$ cat src/rtl/mult_share_pkg.sv
// Shared types and helpers for the multiplier-sharing arbiter.
// Entry layouts are sized from the package defaults (N_IN=4, N_OUT=6, N_REQ=4).
package mult_share_pkg;

  localparam int N_REQ_DEF = 4;
  localparam int N_IN_DEF  = 4;
  localparam int N_OUT_DEF = 6;

  // Index width for a requester count; a single requester still gets one bit.
  function automatic int id_w(input int n);
    if (n > 1) begin
      return $clog2(n);
    end else begin
      return 1;
    end
  endfunction

  localparam int ID_W_DEF = id_w(N_REQ_DEF);

  // Operand stage: who asked, and the two operands feeding the datapath.
  typedef struct packed {
    logic [ID_W_DEF-1:0]  id;
    logic [N_IN_DEF-1:0]  a;
    logic [N_IN_DEF-1:0]  b;
  } s1_entry_t;

  // Result stage: who asked, and the datapath output.
  typedef struct packed {
    logic [ID_W_DEF-1:0]  id;
    logic [N_OUT_DEF-1:0] result;
  } s2_entry_t;

endpackage

$ cat src/rtl/mult_share_rr_arb.sv
// Requester arbiter for the shared multiplier.
// Default: round-robin starting at a pointer that moves past each winner.
// With MULT_SHARE_ARBITER_FIXED_PRIO_EN defined: lowest index wins and no
// pointer register exists.
module mult_share_rr_arb #(
  parameter int N_REQ = 4,
  parameter int ID_W  = 2
) (
  input  logic             clk_ci,
  input  logic             rst_i,
  input  logic [N_REQ-1:0] req_i,
  input  logic             en_i,
  output logic [N_REQ-1:0] gnt_o,
  output logic [ID_W-1:0]  gnt_idx_o,
  output logic             gnt_valid_o
);

  logic [ID_W-1:0] start_s;
  logic [ID_W:0]   cand_s;
  logic [ID_W-1:0] idx_s;
  logic            found_s;

`ifdef MULT_SHARE_ARBITER_FIXED_PRIO_EN
  assign start_s = '0;
`else
  logic [ID_W-1:0] ptr_r;

  // Pointer moves to one past the winner on every handshake, else holds.
  always_ff @(posedge clk_ci) begin
    if (rst_i) begin
      ptr_r <= '0;
    end else if (gnt_valid_o) begin
      if (idx_s == ID_W'(N_REQ - 1)) begin
        ptr_r <= '0;
      end else begin
        ptr_r <= idx_s + ID_W'(1);
      end
    end else begin
      ptr_r <= ptr_r;
    end
  end

  assign start_s = ptr_r;
`endif

  // Circular search for the first active request at or after the start index.
  always_comb begin
    found_s = 1'b0;
    idx_s   = '0;
    cand_s  = '0;
    for (int k = 0; k < N_REQ; k++) begin
      cand_s = {1'b0, start_s} + (ID_W+1)'(k);
      if (cand_s >= (ID_W+1)'(N_REQ)) begin
        cand_s = cand_s - (ID_W+1)'(N_REQ);
      end else begin
        cand_s = cand_s;
      end
      if (!found_s && req_i[cand_s[ID_W-1:0]]) begin
        found_s = 1'b1;
        idx_s   = cand_s[ID_W-1:0];
      end else begin
        found_s = found_s;
      end
    end
  end

  // One-hot grant only when the operand stage can take a new entry.
  always_comb begin
    gnt_o = '0;
    if (en_i && found_s) begin
      gnt_o[idx_s] = 1'b1;
    end else begin
      gnt_o = '0;
    end
  end

  assign gnt_idx_o   = idx_s;
  assign gnt_valid_o = en_i & found_s;

endmodule

$ cat src/rtl/mydesign_comb.sv
// Combinational multiplier datapath: result = (a * b) mod 2^N_OUT.
module mydesign_comb #(
  parameter int N_IN  = 4,
  parameter int N_OUT = 6
) (
  input  logic [N_IN-1:0]  a_i,
  input  logic [N_IN-1:0]  b_i,
  output logic [N_OUT-1:0] result_o
);

  logic [N_OUT-1:0] a_ext_s;
  logic [N_OUT-1:0] b_ext_s;

  // Working at N_OUT bits keeps exactly the low N_OUT bits of the product.
  assign a_ext_s  = N_OUT'(a_i);
  assign b_ext_s  = N_OUT'(b_i);
  assign result_o = a_ext_s * b_ext_s;

endmodule

$ cat src/rtl/mult_share_arbiter.sv
// Shares one combinational multiplier between N_REQ valid/ready requesters.
// Pipeline: arbiter -> S1 operand register -> mydesign_comb -> S2 result
// register -> tagged response channel. One operation per cycle at full rate.
// Arbitration mode is selected by MULT_SHARE_ARBITER_FIXED_PRIO_EN (see
// mult_share_rr_arb); ports and latency are the same in both modes.
module mult_share_arbiter
  import mult_share_pkg::*;
#(
  parameter int N_REQ = N_REQ_DEF,
  parameter int N_IN  = N_IN_DEF,
  parameter int N_OUT = N_OUT_DEF,
  localparam int ID_W = id_w(N_REQ)
) (
  input  logic                  clk_ci,
  input  logic                  rst_i,
  input  logic [N_REQ-1:0]      req_valid_i,
  output logic [N_REQ-1:0]      req_ready_o,
  input  logic [N_REQ*N_IN-1:0] req_a_i,
  input  logic [N_REQ*N_IN-1:0] req_b_i,
  output logic                  rsp_valid_o,
  input  logic                  rsp_ready_i,
  output logic [ID_W-1:0]       rsp_id_o,
  output logic [N_OUT-1:0]      rsp_result_o
);

  s1_entry_t       s1_r;
  s2_entry_t       s2_r;
  logic            s1_valid_r;
  logic            s2_valid_r;
  logic            s1_adv_s;
  logic            s2_adv_s;
  logic            arb_en_s;
  logic [N_REQ-1:0] gnt_s;
  logic [ID_W-1:0] gnt_idx_s;
  logic            gnt_valid_s;
  logic [N_OUT-1:0] dp_result_s;

  // Each stage moves when its successor has room; the response consumer
  // frees S2. No grants are issued while reset is held.
  assign s2_adv_s = ~s2_valid_r | rsp_ready_i;
  assign s1_adv_s = ~s1_valid_r | s2_adv_s;
  assign arb_en_s = s1_adv_s & ~rst_i;

  mult_share_rr_arb #(
    .N_REQ (N_REQ),
    .ID_W  (ID_W)
  ) u_arb (
    .clk_ci      (clk_ci),
    .rst_i       (rst_i),
    .req_i       (req_valid_i),
    .en_i        (arb_en_s),
    .gnt_o       (gnt_s),
    .gnt_idx_o   (gnt_idx_s),
    .gnt_valid_o (gnt_valid_s)
  );

  assign req_ready_o = gnt_s;

  mydesign_comb #(
    .N_IN  (N_IN),
    .N_OUT (N_OUT)
  ) u_dp (
    .a_i      (s1_r.a),
    .b_i      (s1_r.b),
    .result_o (dp_result_s)
  );

  // S1: capture the granted request's operands, or empty out on an idle advance.
  always_ff @(posedge clk_ci) begin
    if (rst_i) begin
      s1_valid_r <= 1'b0;
      s1_r       <= '0;
    end else if (s1_adv_s) begin
      s1_valid_r <= gnt_valid_s;
      if (gnt_valid_s) begin
        s1_r.id <= gnt_idx_s;
        s1_r.a  <= req_a_i[gnt_idx_s*N_IN +: N_IN];
        s1_r.b  <= req_b_i[gnt_idx_s*N_IN +: N_IN];
      end else begin
        s1_r <= s1_r;
      end
    end else begin
      s1_valid_r <= s1_valid_r;
      s1_r       <= s1_r;
    end
  end

  // S2: take the datapath result from S1; holds steady while the consumer stalls.
  always_ff @(posedge clk_ci) begin
    if (rst_i) begin
      s2_valid_r <= 1'b0;
      s2_r       <= '0;
    end else if (s2_adv_s) begin
      s2_valid_r <= s1_valid_r;
      if (s1_valid_r) begin
        s2_r.id     <= s1_r.id;
        s2_r.result <= dp_result_s;
      end else begin
        s2_r <= s2_r;
      end
    end else begin
      s2_valid_r <= s2_valid_r;
      s2_r       <= s2_r;
    end
  end

  assign rsp_valid_o  = s2_valid_r;
  assign rsp_id_o     = s2_r.id;
  assign rsp_result_o = s2_r.result;

endmodule

$ cat config.mk
export PLATFORM = ihp-sg13g2
export DESIGN_NAME = mult_share_arbiter
export DESIGN_NICKNAME = d
export VERILOG_FILES = /design/src/rtl/mult_share_pkg.sv /design/src/rtl/mult_share_rr_arb.sv /design/src/rtl/mydesign_comb.sv /design/src/rtl/mult_share_arbiter.sv
export SDC_FILE = /design/constraint.sdc
export NUM_CORES = 1
export LEC_CHECK = 0
export BUFFER_PORTS_ARGS = -buffer_cell sg13g2_buf_4
export CAP_MARGIN = 20
export CORE_AREA = 20 20 120 123
export DETAILED_ROUTE_END_ITERATION = 10
export DIE_AREA = 0 0 140 143
export GPL_TIMING_DRIVEN = 0
export SLEW_MARGIN = 5
export SYNTH_ARGS = -nofsm -noshare
export SYNTH_HDL_FRONTEND = slang
export SYNTH_SLANG_ARGS = --single-unit
$ cat constraint.sdc
create_clock -name clk_ci -period 3.25 [get_ports clk_ci]
set_input_delay 0.325 -clock clk_ci [delete_from_list [all_inputs] [get_ports clk_ci]]
set_output_delay 0.325 -clock clk_ci [all_outputs]
set_load 0.1 [all_outputs]
==> impl_metrics.prom, run 1 <==
# TYPE chip_impl_metric gauge
chip_impl_metric{name="floorplan_die_height",unit="um"} 143
chip_impl_metric{name="yosysUniqueCellTypes",unit=""} 34
chip_impl_metric{name="tritoncts.num_buffers",unit=""} 5
chip_impl_info{name="crit_path_end_kind",value="primary output"} 1
chip_impl_info{name="setup.worst_path.end",value="req_ready_o[1]"} 1
chip_impl_info{name="crit_top_cell",value="sg13g2_buf_1"} 1
chip_impl_metric{name="layout_setup_ws",unit="ns"} 1.284
chip_impl_metric{name="taps",unit=""} 0
chip_impl_metric{name="p_leak",unit="nW"} 359.2
chip_impl_metric{name="hold_viol_final",unit=""} 0
chip_impl_info{name="worst_path_max_delay_cell",value="sg13g2_dfrbpq_1"} 1
chip_impl_metric{name="setup_buffers_after_cts",unit=""} 0
chip_impl_metric{name="use_metal3",unit="%"} 8.242
chip_impl_metric{name="vdd.ir_drop.worst",unit="mV"} 2.099
chip_impl_metric{name="numPortBuffers",unit=""} 50
chip_impl_metric{name="insertion_delay",unit="ns"} 0.19
chip_impl_info{name="grt_setup_unrepaired",value="false"} 1
chip_impl_metric{name="critical_path.max_fanout",unit=""} 8
chip_impl_metric{name="cts.hold.buffers_added",unit=""} 0
chip_impl_metric{name="drt_via_density",unit=""} 5.795
chip_impl_metric{name="worst_ep_arrival_time",unit="ns"} 1.64
chip_impl_metric{name="synthToLayoutAreaGrowth",unit="%"} 31.02
chip_impl_metric{name="worst_setup_hold_path_clk_slew",unit="ns"} 0.04
chip_impl_metric{name="placement_rows",unit=""} 26
chip_impl_metric{name="antenna_found_initial",unit=""} 0
chip_impl_metric{name="global_route.usage.metal4",unit="%"} 0.1202
chip_impl_info{name="cp-start-kind",value="flop"} 1
chip_impl_metric{name="cts.htree.levels",unit=""} 2
chip_impl_metric{name="totalNegativeSetupSlack",unit="ns"} 0
chip_impl_metric{name="r2r_slack",unit="ns"} 1.50
chip_impl_metric{name="grt_first_pass_wirelength",unit="mm"} 12.10
chip_impl_info{name="critical_path.reg2reg.startpoint",value="s1_r[2]$_SDFFE_PP0P_"} 1
chip_impl_info{name="worst_setup_path_startpoint",value="u_arb.ptr_r[1]$_SDFFE_PP0P_"} 1
chip_impl_info{name="timing.setup.critical_path_class",value="reg2out"} 1
chip_impl_metric{name="instance_count_on_the_critical_path",unit=""} 9
chip_impl_metric{name="final_period_minus_worst_setup_slack",unit="ns"} 1.966
chip_impl_metric{name="syn-instance-count",unit=""} 236
chip_impl_metric{name="fin_crit_sh",unit="%"} 60.49
chip_impl_metric{name="layoutNonFillerInstCount",unit=""} 327
chip_impl_info{name="worst_path_cell_chain",value="and2_1 -> o21ai_1 -> a21oi_1 -> or2_1 -> buf_1 -> buf_2 -> buf_1 -> nor2b_1 -> buf_4"} 1
chip_impl_metric{name="cp.buffers_inverters",unit=""} 4
chip_impl_metric{name="drtPass1Iterations",unit=""} 4
chip_impl_metric{name="global_route.usage.metal2",unit="%"} 13.82
chip_impl_metric{name="slew_headroom",unit="%"} 86.67
chip_impl_info{name="cell_at_the_root_of_the_clock_tree",value="sg13g2_buf_4"} 1
chip_impl_info{name="cpLargestDelayFamily",value="buffers and inverters"} 1
chip_impl_metric{name="place_ws",unit="ns"} 1.327
chip_impl_metric{name="synth.avg_cell_area",unit="sq um"} 14.42
chip_impl_metric{name="final.setup_skew",unit="ns"} 0.004944
chip_impl_metric{name="finish.net_count",unit=""} 366
chip_impl_metric{name="maximum_clock_insertion_buffer_count",unit=""} 2
chip_impl_metric{name="chipWidth",unit="um"} 140
chip_impl_metric{name="dr.first_iter.drc_count",unit=""} 130
chip_impl_metric{name="drv.max_cap_violation_count",unit=""} 0
chip_impl_metric{name="mappedNetlistArea",unit="sq mm"} 0.003404
chip_impl_metric{name="dr_total_vias",unit=""} 1895
chip_impl_metric{name="worstRegToRegCells",unit=""} 11
chip_impl_metric{name="grt_remaining_overflow",unit=""} 0
chip_impl_metric{name="dieArea",unit="sq mm"} 0.02002
chip_impl_metric{name="drv_fanout",unit=""} 0
chip_impl_metric{name="ys_warn_count",unit=""} 1
chip_impl_metric{name="remaining_drc_errors",unit=""} 0
chip_impl_metric{name="grt_max_degree",unit=""} 9
chip_impl_metric{name="cts-resized-gates",unit=""} 0
chip_impl_metric{name="pwr_density_cell",unit="mW/mm^2"} 194.9
chip_impl_info{name="hold_class",value="reg2reg"} 1
chip_impl_metric{name="grt_pass1_vias",unit=""} 1939
chip_impl_metric{name="gp_congestion",unit=""} 0.5617
chip_impl_metric{name="clock-sinks",unit=""} 22
chip_impl_metric{name="layout-drive-gt1-share",unit="%"} 22.94
chip_impl_metric{name="maxSlewViolCount",unit=""} 0
chip_impl_metric{name="utilization",unit="%"} 45.45
chip_impl_metric{name="total_routing_resource_utilization_after_global_routing",unit="%"} 5.349
chip_impl_metric{name="fin_hold_ws",unit="ns"} 0.3028
chip_impl_info{name="outcome",value="completed"} 1
chip_impl_metric{name="synth-seq-cells",unit=""} 22
chip_impl_metric{name="starting_utilization_of_the_core_area",unit="%"} 34.69
chip_impl_info{name="rr_endpoint",value="rsp_result_o[5]$_SDFFE_PP0P_"} 1
chip_impl_info{name="cts_tree",value="built"} 1
chip_impl_metric{name="seq_area_frac_synth",unit="%"} 31.66
chip_impl_metric{name="cp_data_required_time",unit="ns"} 2.92
chip_impl_metric{name="post-place-cells",unit=""} 320
chip_impl_metric{name="setup-violations-final",unit=""} 0
chip_impl_metric{name="dpl.hpwl",unit="mm"} 6.443
chip_impl_metric{name="critPathMaxStageDelay",unit="ns"} 0.24
chip_impl_metric{name="io_pins",unit=""} 52
chip_impl_metric{name="tightest_slew",unit="ns"} 0.3343
chip_impl_metric{name="detail_route.wl_per_cell",unit="um"} 23.39
chip_impl_info{name="global_route.peak_usage_layer",value="Metal2"} 1
chip_impl_metric{name="ant_nets",unit=""} 0
chip_impl_info{name="synth_ff_type",value="sg13g2_dfrbpq_1"} 1
chip_impl_metric{name="clock.fmax",unit="MHz"} 508.6
chip_impl_metric{name="wl",unit="mm"} 7.650
chip_impl_metric{name="placeableCoreArea",unit="sq mm"} 0.009812
chip_impl_metric{name="n_antenna_cell",unit=""} 0
## cell usage after synthesis, types with 5 or more instances
cell type | n | area [sq um]
sg13g2_nor2_1 | 16 | 116.1
sg13g2_nand2b_1 | 6 | 54.43
sg13g2_nor2b_1 | 8 | 72.58
sg13g2_dfrbpq_1 | 22 | 1078
sg13g2_o21ai_1 | 18 | 163.3
sg13g2_and2_1 | 7 | 63.50
sg13g2_mux4_1 | 8 | 304.8
sg13g2_nor3_1 | 7 | 63.50
sg13g2_nand2_1 | 39 | 283.0
sg13g2_buf_8 | 5 | 117.9
sg13g2_a21oi_1 | 21 | 190.5
sg13g2_nand4_1 | 6 | 65.32
sg13g2_inv_1 | 12 | 65.32
sg13g2_nand3b_1 | 6 | 76.20
sg13g2_mux2_1 | 6 | 108.9
sg13g2_buf_2 | 7 | 63.50
## where the power goes
part,internal [W],switching (W)
clock,0.0000585,0.0000583
sequential,0.000404,0.0000148
combinational,0.000155,0.000179
total,0.000617,0.000252
## through the flow
stage                     power (W)  area, sq um
final                     0.0008694         4460
after global routing      0.0009101         4460
after CTS                 0.0008743         4460
after detailed placement  0.0007564         4376
after global placement    0.0007399         4282
after floorplan           0.0006615         3556
## how the worst min path moves through the flow
stage	from	to	slack, ns	depth (start not counted)
after floorplan	s1_r[8]$_SDFFE_PP0P_	rsp_id_o[0]$_SDFFE_PP0P_	0.27	2
after global placement	rsp_result_o[3]$_SDFFE_PP0P_	rsp_result_o[3]$_SDFFE_PP0P_	0.29	2
after detailed placement	rsp_result_o[3]$_SDFFE_PP0P_	rsp_result_o[3]$_SDFFE_PP0P_	0.29	2
after CTS	rsp_result_o[3]$_SDFFE_PP0P_	rsp_result_o[3]$_SDFFE_PP0P_	0.30	2
after global routing	rsp_result_o[3]$_SDFFE_PP0P_	rsp_result_o[3]$_SDFFE_PP0P_	0.32	2
final	rsp_result_o[3]$_SDFFE_PP0P_	rsp_result_o[3]$_SDFFE_PP0P_	0.30	2
## metal layers
layer | routed length, um | share of wire, % | vias to the layer above
Metal2 | 4148 | 54 | 838
Metal1 | - | - | 1011
Metal5 | 0 | 0 | -
Metal3 | 3262 | 43 | 46
Metal4 | 238 | 3.1 | 0
## sequential cells by signal, summed over array words and instances, names as in the netlist
| register | cells |
|---|---|
| s1_r | 10 |
| rsp_result_o | 6 |
| rsp_id_o | 2 |
| u_arb.ptr_r | 2 |
| rsp_valid_o | 1 |
| s1_valid_r | 1 |
## cells by family after synthesis
| kind of cell | share of synthesized area, % |
|---|---|
| and+or+nand+nor | 30.07 |
| AOI/OAI and AO/OA | 14.60 |
| buffers and inverters | 8.742 |
| DFF | 31.66 |
| muxes | 12.15 |
| xor gates and xnor gates | 2.559 |
| other | 0.2132 |
## cell usage in the layout, fill, tap and decap left out
master,n
sg13g2_mux4_1,8
sg13g2_a22oi_1,4
sg13g2_buf_1,17
sg13g2_a221oi_1,4
sg13g2_nor3_1,7
sg13g2_a21oi_2,2
sg13g2_xnor2_1,4
sg13g2_and2_1,7
sg13g2_inv_2,1
sg13g2_nand2_2,1
sg13g2_buf_4,56
sg13g2_nand2b_1,6
sg13g2_nand4_1,6
sg13g2_xor2_1,2
sg13g2_and4_1,4
sg13g2_or2_1,2
sg13g2_nor3_2,2
sg13g2_buf_8,5
sg13g2_nor2b_1,8
sg13g2_o21ai_1,18
sg13g2_inv_1,14
sg13g2_nor4_2,1
sg13g2_nand2_1,39
sg13g2_tiehi,22
sg13g2_and3_1,3
sg13g2_a21o_1,1
sg13g2_buf_2,7
sg13g2_nand3_1,3
sg13g2_a21oi_1,21
sg13g2_nand3b_1,6
sg13g2_nor4_1,2
sg13g2_nor2_1,16
sg13g2_mux2_1,6
sg13g2_dfrbpq_1,22
## final cells by class
type                       count  area, sq um
sequential                    22         1078
tie                           22        159.7
fill                         615         5352
clock buffer                   5        72.58
clock inverter                 2        10.89
timing repair buffer          63        820.1
buffer                        17        225.0
inverter                      13        72.58
multi-input combinational    183         2021
## tightest hold or removal path: cells and delay by family (launching register included)
kind	cells	cell delay (ns)
DFF	1	0.19
AOI/OAI and AO/OA	1	0.05
and+or+nand+nor	1	0.04
(Power assumes the default switching activity.)
==> run 2: changes to the inputs <==
- clock period: 3.25 -> 1.7 ns (I/O delays scaled with it)
==> run 2 against run 1 <==
  * Sequential share of layout area fell by 0.15 points
  * Total power up 93%
  * Critical path type is now reg2reg
  * Critical endpoint is now rsp_result_o[5]$_SDFFE_PP0P_
  * Clock skew is essentially flat
  * Clock-buffer cell count stayed put
  * Hold slack got worse by 0.087 ns
  * Die area is the same
  * Register-to-register slack got worse by 1.4 ns
  * Non-clock buffer count unchanged
==> impl_metrics.prom, run 2 (synthesis gave the netlist of run 1 again) <==
# TYPE chip_impl_metric gauge
chip_impl_info{name="outcome",value="completed"} 1
chip_impl_metric{name="maxSlewViolCount",unit=""} 0
chip_impl_metric{name="placement_rows",unit=""} 26
chip_impl_metric{name="utilization",unit="%"} 45.82
chip_impl_metric{name="pwr_density_cell",unit="mW/mm^2"} 372.3
chip_impl_metric{name="remaining_drc_errors",unit=""} 0
chip_impl_metric{name="wl",unit="mm"} 7.666
chip_impl_info{name="cp-start-kind",value="flop"} 1
chip_impl_metric{name="layout_setup_ws",unit="ns"} 0.08789
chip_impl_metric{name="power.share.switching",unit="%"} 28.89
chip_impl_metric{name="hold_viol_final",unit=""} 0
chip_impl_metric{name="dr.first_iter.drc_count",unit=""} 132
chip_impl_metric{name="dr_total_vias",unit=""} 1876
chip_impl_metric{name="tritoncts.num_buffers",unit=""} 5
chip_impl_metric{name="grt_remaining_overflow",unit=""} 0
chip_impl_metric{name="grt_pass1_vias",unit=""} 1941
chip_impl_info{name="critical_path.reg2reg.startpoint",value="s1_r[2]$_SDFFE_PP0P_"} 1
chip_impl_metric{name="critPathMaxStageDelay",unit="ns"} 0.19
chip_impl_metric{name="slew_headroom",unit="%"} 86.77
chip_impl_metric{name="grt_first_pass_wirelength",unit="mm"} 12.10
chip_impl_metric{name="cellInternalPower",unit="W"} 0.001190
chip_impl_info{name="worst_path_cell_chain",value="buf_8 -> buf_2 -> buf_2 -> buf_2 -> a221oi_1 -> nor3_2 -> nand4_1 -> buf_4 -> xor2_1 -> o21ai_1 -> nor4_2"} 1
chip_impl_metric{name="io_pins",unit=""} 52
chip_impl_metric{name="placeableCoreArea",unit="sq mm"} 0.009812
chip_impl_metric{name="cp_data_required_time",unit="ns"} 1.75
chip_impl_info{name="cpLargestDelayFamily",value="buffers and inverters"} 1
chip_impl_metric{name="final_period_minus_worst_setup_slack",unit="ns"} 1.612
chip_impl_metric{name="tightest_slew",unit="ns"} 0.3317
chip_impl_metric{name="fin_hold_ws",unit="ns"} 0.2161
chip_impl_metric{name="floorplan_die_height",unit="um"} 143
chip_impl_metric{name="insertion_delay",unit="ns"} 0.19
chip_impl_info{name="timing.setup.critical_path_class",value="reg2reg"} 1
chip_impl_metric{name="place_ws",unit="ns"} -0.03824
chip_impl_metric{name="area_taken_by_multi_input_logic_gates",unit="sq mm"} 0.002027
chip_impl_metric{name="fin_crit_sh",unit="%"} 94.83
chip_impl_metric{name="clock-sinks",unit=""} 22
chip_impl_metric{name="maximum_clock_insertion_buffer_count",unit=""} 2
chip_impl_info{name="grt_setup_unrepaired",value="false"} 1
chip_impl_info{name="crit_path_end_kind",value="flop"} 1
chip_impl_metric{name="cts.htree.levels",unit=""} 2
chip_impl_metric{name="r2r_slack",unit="ns"} 0.09
chip_impl_metric{name="finish.net_count",unit=""} 366
chip_impl_metric{name="final.setup_skew",unit="ns"} 0.004980
chip_impl_metric{name="wl_metal2",unit="mm"} 4.227
chip_impl_metric{name="power.net_switching",unit="W"} 0.0004836
chip_impl_metric{name="total_routing_resource_utilization_after_global_routing",unit="%"} 5.349
chip_impl_metric{name="chipWidth",unit="um"} 140
chip_impl_metric{name="ant_nets",unit=""} 0
chip_impl_metric{name="drtPass1Iterations",unit=""} 4
chip_impl_metric{name="layout-drive-gt1-share",unit="%"} 24.77
chip_impl_metric{name="grt_max_degree",unit=""} 9
chip_impl_metric{name="layout.filler_cells",unit=""} 618
chip_impl_metric{name="antenna_found_initial",unit=""} 0
chip_impl_metric{name="cp.buffers_inverters",unit=""} 5
chip_impl_info{name="cts_tree",value="built"} 1
chip_impl_metric{name="clock.fmax",unit="MHz"} 620.3
chip_impl_metric{name="wl_metal4",unit="um"} 165
chip_impl_metric{name="setup-violations-final",unit=""} 0
chip_impl_metric{name="drv_fanout",unit=""} 0
chip_impl_metric{name="vdd.ir_drop.worst",unit="mV"} 2.804
chip_impl_metric{name="finalPower",unit="W"} 0.001674
chip_impl_metric{name="drt_via_density",unit=""} 5.737
chip_impl_metric{name="gp_congestion",unit=""} 0.5617
chip_impl_metric{name="cts.hold.buffers_added",unit=""} 0
chip_impl_metric{name="worst_ep_arrival_time",unit="ns"} 1.66
chip_impl_info{name="cell_at_the_root_of_the_clock_tree",value="sg13g2_buf_4"} 1
chip_impl_metric{name="power.share.combinational",unit="%"} 38.8
chip_impl_info{name="hold_class",value="in2reg"} 1
chip_impl_info{name="worst_hold_startpoint",value="rst_i"} 1
chip_impl_metric{name="sequential_cell_area",unit="sq mm"} 0.001080
chip_impl_metric{name="p_leak",unit="nW"} 357.4
chip_impl_metric{name="starting_utilization_of_the_core_area",unit="%"} 34.69
chip_impl_metric{name="totalNegativeSetupSlack",unit="ns"} 0
chip_impl_metric{name="n_antenna_cell",unit=""} 0
chip_impl_info{name="final_common_cell",value="sg13g2_buf_4"} 1
chip_impl_info{name="register_bank_with_the_most_flops",value="s1_r"} 1
chip_impl_metric{name="taps",unit=""} 0
chip_impl_info{name="crit_top_cell",value="sg13g2_buf_2"} 1
chip_impl_metric{name="seq_power_share",unit="%"} 47.8
chip_impl_info{name="layout.cells.most_common_list",value="sg13g2_buf_4 (55), sg13g2_nand2_1 (39), sg13g2_tiehi (22)"} 1
chip_impl_metric{name="worst_setup_hold_path_clk_slew",unit="ns"} 0.04
chip_impl_info{name="worst_path_max_delay_cell",value="sg13g2_dfrbpq_1"} 1
chip_impl_metric{name="detail_route.wl_per_cell",unit="um"} 23.44
chip_impl_metric{name="routed-wl-metal3",unit="mm"} 3.273
chip_impl_metric{name="drv.max_cap_violation_count",unit=""} 0
chip_impl_metric{name="power_frac_clock",unit="%"} 13.3
chip_impl_metric{name="critical_path.max_fanout",unit=""} 8
chip_impl_metric{name="dieArea",unit="sq mm"} 0.02002
chip_impl_metric{name="largest_register_ffs",unit=""} 10
chip_impl_info{name="worst_setup_path_startpoint",value="s1_r[2]$_SDFFE_PP0P_"} 1
chip_impl_metric{name="synthToLayoutAreaGrowth",unit="%"} 32.09
chip_impl_metric{name="dpl.hpwl",unit="mm"} 6.443
chip_impl_metric{name="numPortBuffers",unit=""} 50
[run 2: cell types whose count changed in the layout (fill, tap and decap cells not counted)]
cell	delta
sg13g2_or2_1	-1
sg13g2_nor2b_2	+1
sg13g2_dfrbpq_2	+1
sg13g2_buf_2	+2
sg13g2_buf_8	+2
sg13g2_buf_1	-3
sg13g2_or2_2	+1
sg13g2_dfrbpq_1	-1
sg13g2_nor2b_1	-1
sg13g2_buf_4	-1
[run 2: final timing paths]
check / endpoint / cells past startpoint
worst min-delay path: rsp_result_o[1]$_SDFFE_PP0P_ / 2
worst max-delay path: rsp_result_o[5]$_SDFFE_PP0P_ / 11
worst min register to register: rsp_result_o[3]$_SDFFE_PP0P_ / 2
worst max register to register: rsp_result_o[5]$_SDFFE_PP0P_ / 11
[run 2: final cells by class]
cell class / count / share of cell area [%]
clock inverters: 2 / 0.2421
flip-flops and latches: 22 / 24.01
multi-input cells: 183 / 45.08
tie cells: 22 / 3.551
repair buffers: 64 / 19.05
inverters: 13 / 1.614
plain buffers: 16 / 4.843
clock buffers: 5 / 1.614
[run 2: power by group through the flow]
| stage | clock network, W | logic, W | registers [W] |
|---|---|---|---|
| 3_3_place_gp | 0 | 0.000608 | 0.000807 |
| 2_1_floorplan | 0 | 0.000411 | 0.000853 |
| 5_1_grt | 0.000249 | 0.000697 | 0.000805 |
| 4_1_cts | 0.000232 | 0.000640 | 0.000800 |
| 6_report | 0.000223 | 0.000650 | 0.000801 |
| 3_5_place_dp | 0 | 0.000638 | 0.000808 |
[run 2: what timing repair did]
| action | 4_1_cts | 5_1_grt |
|---|---|---|
| resized for setup | 2 | 7 |
| setup buffers | 0 | 1 |
| setup endpoints to repair | 5 | 6 |
| pin swaps | 0 | 1 |
[run 2: stage by stage]
stage	instances	instance area, sq um
after floorplan	257	3556
after global placement	307	4282
after detailed placement	320	4376
after CTS	326	4456
after global routing	327	4496
final	327	4496
[run 2: worst register-to-register path: stages, from the launching register on]
cell             delay, ns
sg13g2_dfrbpq_1       0.19
sg13g2_buf_8          0.07
sg13g2_buf_2          0.11
sg13g2_buf_2          0.12
sg13g2_buf_2          0.13
sg13g2_a221oi_1       0.12
sg13g2_nor3_2         0.14
sg13g2_nand4_1        0.15
sg13g2_buf_4          0.12
sg13g2_xor2_1         0.09
sg13g2_o21ai_1        0.08
sg13g2_nor4_2         0.15
[run 2: per-layer routing]
layer	track usage, %	part of all wire, %	vias up
Metal5	0	0	-
Metal4	0.1202	2.2	0
Metal3	8.242	43	38
Metal2	13.82	55	829
Metal1	-	-	1009
==> run 3: changes to the inputs <==
- PLACE_DENSITY_LB_ADDON: unset -> 0.08
- SLEW_MARGIN: 5 -> 20
==> run 3 against run 2 <==
  * Hold slack gained 0.0022 ns
  * Design area is essentially flat
  * Register-to-register slack gained 0.03 ns
  * Die area unchanged
  * Critical path type unchanged
  * Final cell count grew 0.31%
  * Via count decreased by 3.7%
  * Critical endpoint unchanged
  * Highest routed layer unchanged
  * Core utilization about the same
==> impl_metrics.prom, run 3 (synthesis gave the netlist of run 1 again) <==
# TYPE chip_impl_metric gauge
chip_impl_info{name="outcome",value="completed"} 1
chip_impl_metric{name="largest_register_ffs",unit=""} 10
chip_impl_metric{name="layout-drive-gt1-share",unit="%"} 25.00
chip_impl_metric{name="floorplan_die_height",unit="um"} 143
chip_impl_metric{name="cellInternalPower",unit="W"} 0.001189
chip_impl_metric{name="setup-violations-final",unit=""} 0
chip_impl_metric{name="synthToLayoutAreaGrowth",unit="%"} 32.14
chip_impl_info{name="crit_path_end_kind",value="flop"} 1
chip_impl_metric{name="dpl.hpwl",unit="mm"} 6.507
chip_impl_metric{name="fin_area",unit="sq mm"} 0.004498
chip_impl_info{name="layout.cells.most_common_list",value="sg13g2_buf_4 (54), sg13g2_nand2_1 (39), sg13g2_tiehi (22)"} 1
chip_impl_metric{name="slew_headroom",unit="%"} 87.90
chip_impl_metric{name="seq_power_share",unit="%"} 47.6
chip_impl_metric{name="use_metal3",unit="%"} 7.872
chip_impl_metric{name="worst_setup_hold_path_clk_slew",unit="ns"} 0.04
chip_impl_metric{name="global_route.usage.metal2",unit="%"} 14.88
chip_impl_metric{name="dr_total_vias",unit=""} 1806
chip_impl_metric{name="drtPass1Iterations",unit=""} 4
chip_impl_metric{name="taps",unit=""} 0
chip_impl_metric{name="dr.first_iter.drc_count",unit=""} 87
chip_impl_metric{name="maxSlewViolCount",unit=""} 0
chip_impl_metric{name="drv_fanout",unit=""} 0
chip_impl_metric{name="fin_crit_sh",unit="%"} 93.00
chip_impl_metric{name="cp_data_required_time",unit="ns"} 1.75
chip_impl_metric{name="insertion_delay",unit="ns"} 0.19
chip_impl_info{name="global_route.peak_usage_layer",value="Metal2"} 1
chip_impl_metric{name="tightest_slew",unit="ns"} 0.3033
chip_impl_metric{name="clock.fmax",unit="MHz"} 632.5
chip_impl_info{name="cp-start-kind",value="flop"} 1
chip_impl_metric{name="antenna_found_initial",unit=""} 0
chip_impl_metric{name="remaining_drc_errors",unit=""} 0
chip_impl_metric{name="critical_path.max_fanout",unit=""} 8
chip_impl_metric{name="chipWidth",unit="um"} 140
chip_impl_info{name="final_common_cell",value="sg13g2_buf_4"} 1
chip_impl_metric{name="detail_route.wl_per_cell",unit="um"} 23.74
chip_impl_info{name="grt_setup_unrepaired",value="false"} 1
chip_impl_metric{name="placeableCoreArea",unit="sq mm"} 0.009812
chip_impl_info{name="timing.setup.critical_path_class",value="reg2reg"} 1
chip_impl_metric{name="drv.max_cap_violation_count",unit=""} 0
chip_impl_metric{name="dieArea",unit="sq mm"} 0.02002
chip_impl_metric{name="starting_utilization_of_the_core_area",unit="%"} 34.69
chip_impl_metric{name="numPortBuffers",unit=""} 50
chip_impl_metric{name="layout_setup_ws",unit="ns"} 0.1190
chip_impl_metric{name="maximum_clock_insertion_buffer_count",unit=""} 2
chip_impl_metric{name="cts.htree.levels",unit=""} 2
chip_impl_metric{name="grt_pass1_vias",unit=""} 1900
chip_impl_metric{name="tritoncts.num_buffers",unit=""} 5
chip_impl_metric{name="total_routing_resource_utilization_after_global_routing",unit="%"} 5.441
chip_impl_metric{name="utilization",unit="%"} 45.84
chip_impl_metric{name="n_antenna_cell",unit=""} 0
chip_impl_info{name="cell_at_the_root_of_the_clock_tree",value="sg13g2_buf_4"} 1
chip_impl_info{name="register_bank_with_the_most_flops",value="s1_r"} 1
chip_impl_metric{name="hold_viol_final",unit=""} 0
chip_impl_metric{name="final_period_minus_worst_setup_slack",unit="ns"} 1.581
chip_impl_metric{name="pwr_density_cell",unit="mW/mm^2"} 373.6
chip_impl_metric{name="power.share.switching",unit="%"} 29.20
chip_impl_metric{name="global_route.usage.metal4",unit="%"} 0
chip_impl_metric{name="layout.filler_cells",unit=""} 631
chip_impl_metric{name="finalPower",unit="W"} 0.001681
chip_impl_metric{name="worst_ep_arrival_time",unit="ns"} 1.63
chip_impl_metric{name="io_pins",unit=""} 52
chip_impl_metric{name="vdd.ir_drop.worst",unit="mV"} 2.596
chip_impl_metric{name="power.net_switching",unit="W"} 0.0004908
chip_impl_metric{name="grt_max_degree",unit=""} 9
chip_impl_metric{name="gp_congestion",unit=""} 0.5500
chip_impl_info{name="hold_class",value="in2reg"} 1
chip_impl_metric{name="wl",unit="mm"} 7.788
chip_impl_metric{name="detailed_place.area",unit="sq mm"} 0.004376
chip_impl_metric{name="power_frac_clock",unit="%"} 13.9
chip_impl_metric{name="grt_first_pass_wirelength",unit="mm"} 12.08
chip_impl_metric{name="place_ws",unit="ns"} -0.004616
chip_impl_metric{name="drt_via_density",unit=""} 5.506
chip_impl_metric{name="clock-sinks",unit=""} 22
chip_impl_metric{name="finish.net_count",unit=""} 367
chip_impl_metric{name="p_leak",unit="nW"} 355.1
chip_impl_metric{name="post-place-cells",unit=""} 320
chip_impl_metric{name="ant_nets",unit=""} 0
chip_impl_metric{name="grt_remaining_overflow",unit=""} 0
chip_impl_metric{name="placement_rows",unit=""} 26
chip_impl_metric{name="final.setup_skew",unit="ns"} 0.004327
chip_impl_metric{name="layoutNonFillerInstCount",unit=""} 328
chip_impl_metric{name="power.share.combinational",unit="%"} 38.6
chip_impl_metric{name="area_taken_by_multi_input_logic_gates",unit="sq mm"} 0.002023
chip_impl_metric{name="sequential_cell_area",unit="sq mm"} 0.001080
chip_impl_info{name="cts_tree",value="built"} 1
==> run 3: cell count changes in the layout (fill, tap and decap cells not counted), sizes merged <==
cell	previous run	this run
buf	85	86
==> run 3: metal layers <==
metal   wire [um]  part of all wire [%]  up-vias
Metal2       4557                    59      777
Metal5          0                     0        -
Metal4         41                  0.53        0
Metal3       3190                    41       12
Metal1          -                     -     1017
==> run 3: final timing paths <==
check	startpoint	endpoint	slack (ns)	cells past startpoint
max	s1_r[2]$_SDFFE_PP0P_	rsp_result_o[5]$_SDFFE_PP0P_	0.12	11
min	rsp_ready_i	rsp_valid_o$_SDFFE_PP0P_	0.22	3
max reg2reg	s1_r[2]$_SDFFE_PP0P_	rsp_result_o[5]$_SDFFE_PP0P_	0.12	11
min reg2reg	s1_r[8]$_SDFFE_PP0P_	rsp_id_o[0]$_SDFFE_PP0P_	0.30	2
==> run 3: power groups by stage <==
stage	Combinational [W]	Sequential, W	Clock (W)
after global routing	0.000697	0.000804	0.000260
after detailed placement	0.000640	0.000808	0
after CTS	0.000647	0.000798	0.000241
final	0.000648	0.000800	0.000233
after floorplan	0.000411	0.000853	0
after global placement	0.000616	0.000807	0
==> run 3: area by class of cell <==
type                       count  share of cell area, %
tie                           22                  3.550
sequential                    22                  24.00
inverter                      13                  1.614
multi-input combinational    183                  44.98
clock inverter                 2                 0.2420
clock buffer                   5                  1.614
buffer                        16                  4.841
timing repair buffer          65                  19.16
==> run 3: stage by stage <==
stage	hold slack, ns	TNS, ns
final	0.2183	0
after global routing	0.2209	0
after CTS	0.2149	0
after detailed placement	0.2890	-0.004616
after global placement	0.2906	0
after floorplan	0.2733	-0.4404
==> run 3: timing repair <==
| item | CTS | global route |
|---|---|---|
| setup buffers | 0 | 2 |
| gates resized for setup | 4 | 5 |
| setup endpoints to repair | 4 | 4 |
| pin swaps | 0 | 1 |
| hold endpoints to repair | 0 | 0 |
| cloned | 0 | 0 |
| hold buffers | 0 | 0 |
==> run 3: worst max-delay path: stages, from the launching register on <==
cell             delay, ns
sg13g2_dfrbpq_1       0.19
sg13g2_buf_8          0.07
sg13g2_buf_2          0.11
sg13g2_buf_2          0.11
sg13g2_buf_2          0.13
sg13g2_a221oi_1       0.12
sg13g2_nor3_2         0.14
sg13g2_nand4_1        0.14
sg13g2_buf_4          0.12
sg13g2_xor2_1         0.09
sg13g2_o21ai_1        0.08
sg13g2_nor4_2         0.15
